$ cat src/rtl/seq_booth_mul.sv
// seq_booth_mul
// Sequential radix-4 Booth multiplier with a run-time signed/unsigned mode.
// Operands are captured when start is seen with the block idle. The product is
// built one Booth digit per cycle over N cycles on a single EW+2-bit adder.
//
// Ports:
//   clk          rising-edge clock
//   rst          synchronous, active-high reset (aborts any multiply, zeroes outputs)
//   start        request a multiply; accepted only on an edge where busy=0
//   mode_signed  1 = two's-complement operands, 0 = unsigned (sampled with start)
//   a, b         multiplicand / multiplier, WIDTH bits (sampled with start)
//   busy         high while iterating
//   done         one-cycle pulse: out holds a new product
//   out          2*WIDTH-bit product, held until the next completion
//
// Handshake: start behaves as a valid whose ready is ~busy. A request is taken
// on the edge where start=1 and busy=0; the matching done pulse follows N edges
// later. start, a, b and mode_signed are don't-care while busy=1. start may be
// high during the done cycle and is then accepted at once.
module seq_booth_mul #(
  parameter int WIDTH = 6
) (
  input  logic               clk,
  input  logic               rst,
  input  logic               start,
  input  logic               mode_signed,
  input  logic [WIDTH-1:0]   a,
  input  logic [WIDTH-1:0]   b,
  output logic               busy,
  output logic               done,
  output logic [2*WIDTH-1:0] out
);

  // Extended width is even and at least WIDTH+1. The extra bit keeps unsigned
  // operands positive when they are treated as signed.
  localparam int EW = (WIDTH % 2 != 0) ? WIDTH + 1 : WIDTH + 2;
  localparam int N  = EW / 2;
  localparam int CW = $clog2(N + 1);

  typedef enum logic {IDLE, BUSY} state_t;

  state_t              state_q, state_d;
  logic                load, last;
  logic [EW-1:0]       a_q;        // captured, extended multiplicand
  logic [EW:0]         m_q;        // multiplier shift register with Booth guard bit
  logic signed [EW+1:0] hi_q;      // upper half of the accumulator
  logic [EW-1:0]       lo_q;       // product bits shifted out of hi_q
  logic [CW-1:0]       cnt_q;
  logic [2*WIDTH-1:0]  out_q;
  logic                done_q;

  logic [EW-1:0]        a_ext, b_ext;
  logic signed [EW+1:0] a_wide, pp, sum, hi_n;
  logic [EW-1:0]        lo_n;
  logic [EW:0]          m_n;
  logic [2*WIDTH-1:0]   out_d;

  assign a_ext = {{(EW-WIDTH){mode_signed & a[WIDTH-1]}}, a};
  assign b_ext = {{(EW-WIDTH){mode_signed & b[WIDTH-1]}}, b};

  // Next-state and control.
  always_comb begin
    state_d = state_q;
    load    = 1'b0;
    last    = 1'b0;
    case (state_q)
      IDLE: begin
        if (start) begin
          load    = 1'b1;
          state_d = BUSY;
        end
      end
      BUSY: begin
        last = (cnt_q == CW'(N - 1));
        if (last) state_d = IDLE;
      end
      default: state_d = IDLE;
    endcase
  end

  // One Booth step: decode the digit, add it to the upper half, then shift the
  // accumulator and the multiplier right by two.
  always_comb begin
    a_wide = {{2{a_q[EW-1]}}, a_q};
    case (m_q[2:0])
      3'b001, 3'b010: pp = a_wide;
      3'b011:         pp = a_wide <<< 1;
      3'b100:         pp = -(a_wide <<< 1);
      3'b101, 3'b110: pp = -a_wide;
      default:        pp = '0;
    endcase
    sum   = hi_q + pp;
    hi_n  = sum >>> 2;
    lo_n  = {sum[1:0], lo_q[EW-1:2]};
    m_n   = {{2{m_q[EW]}}, m_q[EW:2]};
    // After N steps {hi, lo} holds the full product; keep the low 2*WIDTH bits.
    out_d = (2*WIDTH)'({hi_n, lo_n});
  end

  always_ff @(posedge clk) begin
    if (rst) begin
      state_q <= IDLE;
      a_q     <= '0;
      m_q     <= '0;
      hi_q    <= '0;
      lo_q    <= '0;
      cnt_q   <= '0;
      out_q   <= '0;
      done_q  <= 1'b0;
    end else begin
      state_q <= state_d;
      done_q  <= last;
      if (load) begin
        a_q   <= a_ext;
        m_q   <= {b_ext, 1'b0};
        hi_q  <= '0;
        lo_q  <= '0;
        cnt_q <= '0;
      end else if (state_q == BUSY) begin
        hi_q  <= hi_n;
        lo_q  <= lo_n;
        m_q   <= m_n;
        cnt_q <= cnt_q + 1'b1;
        if (last) out_q <= out_d;
      end
    end
  end

  assign busy = (state_q == BUSY);
  assign done = done_q;
  assign out  = out_q;

endmodule

$ cat config.mk
export PLATFORM = ihp-sg13g2
export DESIGN_NAME = seq_booth_mul
export DESIGN_NICKNAME = d
export VERILOG_FILES = /design/src/rtl/seq_booth_mul.sv
export SDC_FILE = /design/constraint.sdc
export NUM_CORES = 1
export LEC_CHECK = 0
export BUFFER_PORTS_ARGS = -buffer_cell sg13g2_buf_2
export CAP_MARGIN = 20
export CORE_AREA = 20 20 137 140
export DETAILED_ROUTE_END_ITERATION = 8
export DIE_AREA = 0 0 157 160
export GPL_TIMING_DRIVEN = 0
export SLEW_MARGIN = 20
export SYNTH_ARGS = -nofsm -noshare
export SYNTH_HDL_FRONTEND = slang
export SYNTH_SLANG_ARGS = --single-unit
$ cat constraint.sdc
create_clock -name clk -period 2.1 [get_ports clk]
set_clock_uncertainty 0.15 [all_clocks]
set_input_delay 0.42 -clock clk [delete_from_list [all_inputs] [get_ports clk]]
set_output_delay 0.42 -clock clk [all_outputs]
set_load 0.01 [all_outputs]
======== Word level (Yosys, flattened, before mapping) ========
Index checks and enable logic that the tools add are counted.
word-level totals
  bits in registers ....................... 49
  input port bits ......................... 16
  output and inout port bits .............. 14
  logic and storage cells ................. 38
cells by class
  $add $sub $neg .......................... 4
  equal/unequal tests ..................... 7
  multiplexer cells ....................... 8
  bitwise logic cells ..................... 4
  reductions and logical operators ........ 5
operators by type and width
  operator             count
  $pmux 10 s4          1
  $add 8x10->10        1
  $neg 7->10           1
  $neg 8->10           1
  $eq 3x2->1 const B   3
  $eq 3x3->1 const B   3
  $mux 9               1
  $mux 8               1
  $reduce_or 2->1      3
  $mux 1               4
  $add 3x1->3 const B  1
  $eq 3x1->1 const B   1
  $reduce_and 3->1     1
  $and 1x1->1          2
  $not 1->1            2
  $pmux 1 s2           1
  $reduce_bool 2->1    1

======== Logic depth before layout (Yosys ltp) ========
Gate-level depths: netlist (run 1).
  word-level depth ........................ 4
  gate-level depth with buffers ........... 12
  depth with buffers taken out ............ 9

======== Worst setup path before layout (run 1) ========
OpenSTA, ideal clock, no wires.
  kind .................................... reg2reg
  from .................................... register m_q[0]
  to ...................................... register hi_q[5]
  arrival ................................. 1591 ps
  path slack .............................. 224 ps
  stages on the path, launching flop included .. 11
  cell sequence ........................... dfrbpq_1 -> buf_16 -> xor2_1 -> and3_1 -> a21o_1 -> a221oi_1 -> o21ai_1 -> nand3b_1 -> a22oi_1 -> mux2_1 -> nor4_2
between the ends
  cells in the longest elaborated chain, start to end .. 4
ends and longest elaborated chain
  item                                      RTL line  source
  from (decl)                               45        logic [EW:0] m_q;
  from (signal assigned)                    115       m_q <= {b_ext, 1'b0};
  from (signal assigned)                    122       m_q <= m_n;
  $eq 3x3->1, or another cell as far along  85        case (m_q[2:0])
  $reduce_or 2->1                           85
  $pmux 10 s4 *                             85
  $add 8x10->10 *                           92        sum = hi_q + pp;
  to (signal assigned)                      120       hi_q <= hi_n;
  to (decl)                                 46        logic signed [EW+1:0] hi_q;
Mark *: on every way between the ends. The rest lies on a longest branch, timed or not.
A chain may end at the register's enable or synchronous reset.

======== Final worst setup path (run 1) ========
Ends and elaborated chain as after synthesis.

==> impl_metrics.csv, run 1 <==
group,metric,value,unit
status,status,"completed",
detailed_routing,firstDrtPassIters,4,
pwr,p_clk_share,19.9,%
timing,fin_setup_tns,0,ps
pwr,combPwrFrac,12.7,%
yosys,ys_seq_elements,46,
timing,rsz0062_at_grt,"true",
layout,drive_above_1_share,15.0,%
yosys,syn-cell-area,5380,um2
detailed_routing,viasPerCell,5.72,
layout,area_growth,22.1,%
pwr,power_density,278,nW/um2
critical_path,arrival,1960,ps
worst_hold_path,min-delay-start,"lo_q[3]",
place,dp_cells,470,
detailed_routing,vias,2853,
detailed_routing,drc_errors,0,
critical_path,critPathMaxFanout,8,
layout,num_antenna_cells,0,
timing,finalSetupViolCount,0,
pwr,switching_power,348,uW
grt,grt_max_degree,9,
yosys,syn_inst,373,
layout,fill_cells,861,
grt,grt_usage,6.36,%
critical_path,cp.required,2050,ps
timing,slew-limit-headroom,85.0,%
run,cap_violations,0,
timing,drv_slew,0,
clock_tree,htree_levels,3,
clock_tree,cts.sinks,46,
yosys,avgSynthCellArea,14.4,um2
pwr,netSwitchingFraction,19.1,%
floorplan,coreArea,13700,um2
pwr,internal_power,1470,uW
clock_tree,clockBufferDepth,2,
floorplan,die_w,157,um
detailed_routing,antenna_left,0,
yosys,yosys_warnings,1,
clock_tree,ctsHoldBuffers,0,
grt,grt_pass1_wl,18100,um
timing,max_freq,498,MHz
clock_tree,cts_tree,"done",
detailed_routing,drt_iter0_drc,174,
grt,grt_pass1_vias,2820,
grt,antenna_found_initial,0,
pwr,max-vdd-ir-drop,1.95,mV
timing,tightest_slew,375,ps
place,io_buffers,28,
pwr,p_leak,0.465,uW
worst_hold_path,min_path_type,"reg2reg",
layout,stdcell_count,499,
clock_tree,cts-root-buf,"buf_4",
critical_path,r2r_start,"m_q[0]",
timing,holdWs,149,ps
critical_path,crit_start,"m_q[0]",
floorplan,taps,0,
critical_path,start_kind,"register",
timing,layout_worst_path_cycle_share,95.5,%
timing,final-hold-violation-count,0,
place,dpl.hpwl,8630,um
grt,grt-ovfl-total,0,
critical_path,crit_type,"reg2reg",
place,place_area,6130,um2
place,globalplace.congestion,0.466,
layout,design_area,6560,um2
critical_path,cp-end-kind,"register",
yosys,yosysUniqueCellTypes,34,
floorplan,ios,30,
pwr,power,1820,uW
clock_tree,insertion_delay,240,ps
detailed_routing,totalWireLength,11500,um
pwr,p_seq_share,67.4,%
timing,fanout_violations,0,
clock_tree,cts_buffers,9,
timing,post-route-min-period,2010,ps
layout,fin_nets,515,
yosys,synth-seq-area-share,41.9,%
floorplan,die_h,160,um
floorplan,dieArea,25100,um2
floorplan,start_util,39.3,%
floorplan,fp-row-count,31,
detailed_routing,wl_per_cell,23.0,um
clock_tree,clkTransAtPathRegs,60,ps
-- metal layers --
metal / up-vias / share of wire, % / track usage [%] / wire length [um]
Metal5: - / 0 / 0 / 0
Metal4: 0 / 4.6 / 0 / 527
Metal3: 100 / 40 / 9.44 / 4600
Metal2: 1244 / 55 / 16.7 / 6350
Metal1: 1509 / - / - / -
-- logic make-up after synthesis --
| family | count (synthesis) | share of synthesized area (%) |
|---|---|---|
| buffers and inverters | 39 | 6.89 |
| AND/OR/NAND/NOR | 168 | 27.4 |
| AO/OA/AOI/OAI | 98 | 17.7 |
| multiplexers | 4 | 1.35 |
| XOR/XNOR | 17 | 4.59 |
| flip-flops | 46 | 41.9 |
| other | 1 | 0.135 |
-- cells in the final DEF, fill, tap and decap left out, types with 8 or more instances in the layout --
cell type   n
nand2_1    48
xnor2_1    14
dfrbpq_1   42
buf_1      45
buf_2      39
and2_1      8
a21oi_1    49
tiehi      46
buf_4      15
nor2b_1    15
nor3_1     11
inv_1      14
nor2_1     39
o21ai_1    31
nand2b_1   13
a21o_1      8
-- flip-flops by register name, indices dropped and copies added (netlist names) --
name   flops
hi_q       7
a_q        7
busy       1
done       1
out       12
lo_q       6
m_q        9
cnt_q      3
-- worst max-delay path, cell delays in order, from the launching register on --
cell	delay, ps
dfrbpq_2	220
buf_16	80
buf_16	70
xor2_1	100
buf_2	100
buf_8	80
nand2_2	30
o21ai_1	80
a221oi_1	170
o21ai_1	150
nand3b_1	130
a22oi_1	160
mux2_1	210
nor4_2	120
-- area by class of cell --
cell class | instances | area (um2) | share of cell area, %
flip-flops and latches | 46 | 2260 | 34.4
repair buffers | 70 | 662 | 10.1
clock buffers | 9 | 131 | 1.99
tie cells | 46 | 334 | 5.09
plain buffers | 27 | 314 | 4.78
clock inverters | 2 | 10.9 | 0.166
inverters | 12 | 65.3 | 0.995
multi-input cells | 287 | 2790 | 42.4
-- power groups by stage --
stage / Sequential [uW] / Clock (uW) / Combinational, uW
after global placement: 1240 / 0 / 193
after floorplan: 1240 / 0 / 147
after global routing: 1230 / 408 / 254
final: 1230 / 364 / 231
after CTS: 1230 / 377 / 216
after detailed placement: 1240 / 0 / 206
-- worst paths after layout --
| check | end | slack, ps | cells past startpoint |
|---|---|---|---|
| worst max-delay path | hi_q[5] | 90 | 13 |
| worst min-delay path | out[1] | 150 | 2 |
| worst max register to register | hi_q[5] | 90 | 13 |
| worst min register to register | out[1] | 150 | 2 |
-- timing repair --
item | CTS | global route
endpoints found under the setup margin | 7 | 8
setup buffers | 16 | 2
gates cloned | 0 | 0
pin swaps | 7 | 14
resized for setup | 7 | 25
-- Yosys cell counts, drive strengths merged --
library cell / number / area (um2)
nand3: 5 / 45.4
or2: 4 / 39.9
nor4: 6 / 87.1
nor3: 11 / 99.8
inv: 12 / 65.3
and4: 5 / 72.6
nor2b: 15 / 136
and3: 2 / 25.4
buf: 27 / 305
mux2: 4 / 72.6
xor2: 3 / 43.5
a21o: 8 / 102
tiehi: 1 / 7.26
or3: 1 / 12.7
dfrbpq: 46 / 2250
a221oi: 5 / 72.6
nand4: 2 / 21.8
nand3b: 4 / 50.8
nand2b: 14 / 132
and2: 8 / 72.6
or4: 2 / 29.0
xnor2: 14 / 203
nand2: 49 / 356
a22oi: 5 / 54.2
nor2: 40 / 290
a21oi: 49 / 445
o21ai: 31 / 281
-- per-stage QoR --
| step | setup WS, ps | utilization [%] |
|---|---|---|
| floorplan | 224 | - |
| global placement | -22.9 | 43.6 |
| detailed placement | -294 | 44.9 |
| CTS | 22.3 | 46.9 |
| global route | -38.5 | 48.0 |
| finish | 93.8 | 48.0 |
(Power assumes the default switching activity.)
==> run 2, diff against run 1 <==
Clock period 2.1 ns to 2.14 ns, I/O delays scaled along.
==> impl_metrics.csv, run 2 (synthesis gave the netlist of run 1 again) <==
group,metric,value,unit
status,status,"completed",
critical_path,r2r_start,"m_q[1]",
place,io_buffers,28,
critical_path,r2r_setup_slack,120,ps
clock_tree,cts-root-buf,"buf_4",
timing,fanout_violations,0,
layout,largest_register_ffs,12,
critical_path,crit_type,"reg2reg",
grt,grt-ovfl-total,0,
clock_tree,clkTransAtPathRegs,60,ps
timing,finalSetupViolCount,0,
detailed_routing,drt_iter0_drc,169,
detailed_routing,viasPerCell,5.69,
place,place_area,6130,um2
critical_path,critPathCapture,"hi_q[5]",
critical_path,crit_chain,"and2_1 -> buf_2 -> buf_2 -> and2_2 -> a221oi_1 -> a21o_1 -> and2_1 -> nand3b_1 -> a22oi_1 -> buf_2 -> o21ai_1 -> nor4_2",
place,dp_slack,-254,ps
layout,num_antenna_cells,0,
grt,grt_max_degree,9,
clock_tree,ctsHoldBuffers,0,
grt,antenna_found_initial,0,
grt,top_usage_layer,"Metal2",
critical_path,max_stage_delay,230,ps
timing,post-route-min-period,2020,ps
floorplan,ios,30,
floorplan,dieArea,25100,um2
clock_tree,htree_levels,3,
grt,metal3_usage,9.41,%
layout,mostFrequentLayoutCells,"a21oi_1, nand2_1, tiehi",
pwr,p_leak,0.469,uW
grt,grt_pass1_wl,17700,um
layout,fin_nets,507,
floorplan,taps,0,
place,dpl.hpwl,8630,um
critical_path,arrival,1970,ps
pwr,power_density,276,nW/um2
pwr,max-vdd-ir-drop,2.20,mV
critical_path,cp.required,2090,ps
layout,design_area,6430,um2
critical_path,start_kind,"register",
clock_tree,cts_tree,"done",
pwr,power,1780,uW
critical_path,crit_family,"compound AO/OA/AOI/OAI gates",
grt,grt_use_metal4,0,%
timing,worst_slack,119,ps
grt,grt_util_metal2,16.2,%
clock_tree,cts.sinks,46,
floorplan,die_h,160,um
timing,tightest_slew,387,ps
layout,area_growth,19.7,%
timing,final-hold-violation-count,0,
critical_path,cp.depth,12,
clock_tree,cts_buffers,9,
detailed_routing,totalWireLength,11200,um
critical_path,cp-end-kind,"register",
detailed_routing,wl_per_cell,22.8,um
critical_path,crit_start,"m_q[1]",
clock_tree,clockBufferDepth,2,
layout,fill_cells,874,
timing,slew-limit-headroom,84.6,%
layout,postLayoutCoreUtil,47.1,%
detailed_routing,firstDrtPassIters,4,
critical_path,path_common_cell,"buf_2",
timing,layout_worst_path_cycle_share,94.4,%
detailed_routing,drc_errors,0,
floorplan,start_util,39.3,%
timing,drv_slew,0,
timing,max_freq,495,MHz
critical_path,path_buf_inv,3,
floorplan,fp-row-count,31,
critical_path,r2r.worst_path.cells,12,
floorplan,die_w,157,um
detailed_routing,vias,2795,
floorplan,coreArea,13700,um2
critical_path,critical_path.slowest_cell,"a221oi_1",
critical_path,timing.rr.end,"hi_q[5]",
grt,grt_pass1_vias,2781,
critical_path,critPathMaxFanout,8,
worst_hold_path,min_path_type,"reg2reg",
place,globalplace.congestion,0.466,
layout,drive_above_1_share,14.5,%
clock_tree,insertion_delay,240,ps
detailed_routing,antenna_left,0,
run,cap_violations,0,
grt,grt_usage,6.24,%
## run 2: routing by layer
layer / vias to the layer above / wire length (um)
Metal1: 1491 / -
Metal2: 1252 / 6390
Metal3: 52 / 4570
Metal4: 0 / 222
Metal5: - / 0
## run 2: repair_timing
action                                  4_1_cts  5_1_grt
endpoints found under the setup margin        7        6
pin swaps                                     4       14
gates resized for setup                       2       21
setup buffers                                 4        6
## run 2: worst min-delay path by stage
stage,startpoint,to,slack (ps),cells after the start
global route,lo_q[2],out[0],180,2
global placement,out[9],out[9],140,2
finish,lo_q[3],out[1],150,2
CTS,lo_q[3],out[1],150,2
detailed placement,lo_q[3],out[1],140,2
floorplan,lo_q[2],out[0],120,2
## run 2: power breakdown
part	internal (uW)	switching [uW]
Sequential	1190	14.8
Combinational	91.4	125
Clock	158	198
Total	1440	338
## run 2: layout make-up
class	instances	area (um2)	area share [%]
Timing Repair Buffer	62	552	8.57
Multi-Input combinational cell	287	2780	43.1
Clock buffer	9	131	2.03
Buffer	27	307	4.77
Inverter	12	65.3	1.02
Clock inverter	2	10.9	0.169
Tie cell	46	334	5.19
Sequential cell	46	2260	35.1
## run 2: worst reg2reg max path: stages (launching register included)
cell	delay (ps)
dfrbpq_2	220
and2_1	90
buf_2	80
buf_2	120
and2_2	140
a221oi_1	230
a21o_1	180
and2_1	100
nand3b_1	80
a22oi_1	160
buf_2	140
o21ai_1	80
nor4_2	110
## run 2: through the flow
stage	hold WS, ps	setup TNS (ps)	std cells
global route	175	-16.0	491
CTS	148	0	485
global placement	136	0	446
detailed placement	136	-480	470
finish	149	0	491
floorplan	121	0	418
==> run 3, diff against run 2 <==
Settings changed: BUFFER_PORTS_ARGS -buffer_cell sg13g2_buf_2 to -buffer_cell sg13g2_buf_1, CORE_AREA 20 20 137 140 to 20 20 116 119, DIE_AREA 0 0 157 160 to 0 0 136 139, PLACE_DENSITY from default to 0.81.
==> impl_metrics.csv, run 3 (synthesis gave the netlist of run 1 again) <==
group,metric,value,unit
status,status,"completed",
critical_path,cp-end-kind,"register",
critical_path,critPathCapture,"hi_q[5]",
grt,grt_usage,8.29,%
place,globalplace.congestion,0.497,
place,dp_slack,-231,ps
layout,mostFrequentLayoutCell,"buf_1",
critical_path,path_common_cell,"buf_16",
clock_tree,htree_levels,3,
pwr,power_density,275,nW/um2
floorplan,coreArea,9030,um2
timing,finalSetupViolCount,0,
detailed_routing,antenna_left,0,
floorplan,fp-row-count,25,
grt,antenna_found_initial,0,
timing,fanout_violations,0,
clock_tree,cts_buffers,9,
grt,grt_pass1_vias,2904,
critical_path,crit_start,"m_q[0]",
detailed_routing,drc_errors,0,
grt,grt_pass1_wl,17700,um
clock_tree,clkTransAtPathRegs,50,ps
worst_hold_path,min_path_type,"reg2reg",
timing,max_freq,491,MHz
floorplan,die_w,136,um
timing,slew-limit-headroom,84.0,%
critical_path,max_stage_delay,210,ps
clock_tree,cts_tree,"done",
floorplan,die_h,139,um
pwr,power,1770,uW
timing,holdWs,151,ps
floorplan,dieArea,18900,um2
clock_tree,cts.sinks,46,
critical_path,r2r_start,"m_q[0]",
timing,worst_slack,103,ps
layout,num_antenna_cells,0,
grt,grt_max_degree,9,
clock_tree,cts-root-buf,"buf_4",
timing,drv_slew,0,
grt,grt-ovfl-total,0,
detailed_routing,vias,2915,
critical_path,timing.rr.end,"hi_q[5]",
clock_tree,clockBufferDepth,2,
layout,drive_above_1_share,8.32,%
detailed_routing,drt_iter0_drc,292,
critical_path,r2r.worst_path.cells,12,
critical_path,start_kind,"register",
timing,fin_setup_tns,0,ps
critical_path,arrival,1980,ps
detailed_routing,firstDrtPassIters,4,
critical_path,critPathMaxFanout,8,
timing,tightest_slew,402,ps
timing,final-hold-violation-count,0,
place,io_buffers,28,
run,cap_violations,0,
place,dp_cells,470,
critical_path,cp.required,2090,ps
floorplan,start_util,59.6,%
critical_path,critical_path.slowest_cell,"dfrbpq_2",
critical_path,crit_chain,"buf_16 -> buf_16 -> xor2_1 -> buf_4 -> and3_1 -> a21o_1 -> a221oi_1 -> o21ai_1 -> nand3b_1 -> a22oi_1 -> mux2_1 -> nor4_2",
floorplan,taps,0,
layout,largest_register_ffs,12,
layout,stdcell_count,493,
layout,fin_nets,509,
layout,area_growth,19.2,%
detailed_routing,viasPerCell,5.91,
pwr,max-vdd-ir-drop,3.89,mV
layout,mostFrequentLayoutCells,"buf_1, a21oi_1, nand2_1",
floorplan,ios,30,
timing,post-route-min-period,2040,ps
clock_tree,insertion_delay,230,ps
timing,layout_worst_path_cycle_share,95.2,%
detailed_routing,totalWireLength,11000,um
critical_path,r2r_setup_slack,100,ps
critical_path,crit_type,"reg2reg",
detailed_routing,wl_per_cell,22.4,um
place,dpl.hpwl,8570,um
pwr,p_leak,0.192,uW
## run 3: worst min path at each step
| stage | slack [ps] | cells past startpoint | endpoint | from |
|---|---|---|---|---|
| after floorplan | 120 | 2 | out[0] | lo_q[2] |
| after global placement | 130 | 2 | out[1] | lo_q[3] |
| after detailed placement | 140 | 2 | out[1] | out[1] |
| after CTS | 150 | 2 | out[1] | out[1] |
| after global routing | 180 | 2 | out[9] | out[9] |
| final | 150 | 2 | out[9] | out[9] |
## run 3: final cells by class
type                    count  area [um2]
inverters                  12        65.3
clock buffers               9         131
plain buffers              27         305
fillers                   453        2620
tie cells                  46         334
repair buffers             64         537
flip-flops and latches     46        2260
clock inverters             2        10.9
multi-input cells         287        2770
## run 3: metal layers
metal / GRT usage, % / vias to the layer above / wire length (um)
Metal1: - / 1501 / -
Metal2: 20.6 / 1265 / 5660
Metal3: 12.2 / 141 / 4410
Metal4: 1.34 / 8 / 916
Metal5: 0 / - / 36
## run 3: critical path, delay by kind of cell (launching register included)
| family | cells | cell delay [ps] |
|---|---|---|
| flip-flops | 1 | 210 |
| multiplexers | 1 | 210 |
| AND/OR/NAND/NOR | 3 | 350 |
| buffers and inverters | 3 | 240 |
| XOR/XNOR | 1 | 90 |
| AO/OA/AOI/OAI | 4 | 640 |
## run 3: stage by stage
step                util (%)  area (um2)
floorplan                  -        5700
global placement        65.4        5910
detailed placement      67.4        6080
CTS                     69.4        6260
global route            71.0        6410
finish                  71.0        6410
## run 3: timing repair
| item | 4_1_cts | 5_1_grt |
|---|---|---|
| cloned | 0 | 0 |
| endpoints found under the setup margin | 7 | 6 |
| resized for setup | 2 | 16 |
| setup buffers | 4 | 8 |
| hold buffers | 0 | 0 |
| pin swaps | 2 | 9 |
## run 3: power by group
group	switching (uW)	total, uW	internal (uW)
Combinational	128	217	89.2
Sequential	14.4	1210	1190
Clock	184	342	157
Total	327	1770	1440
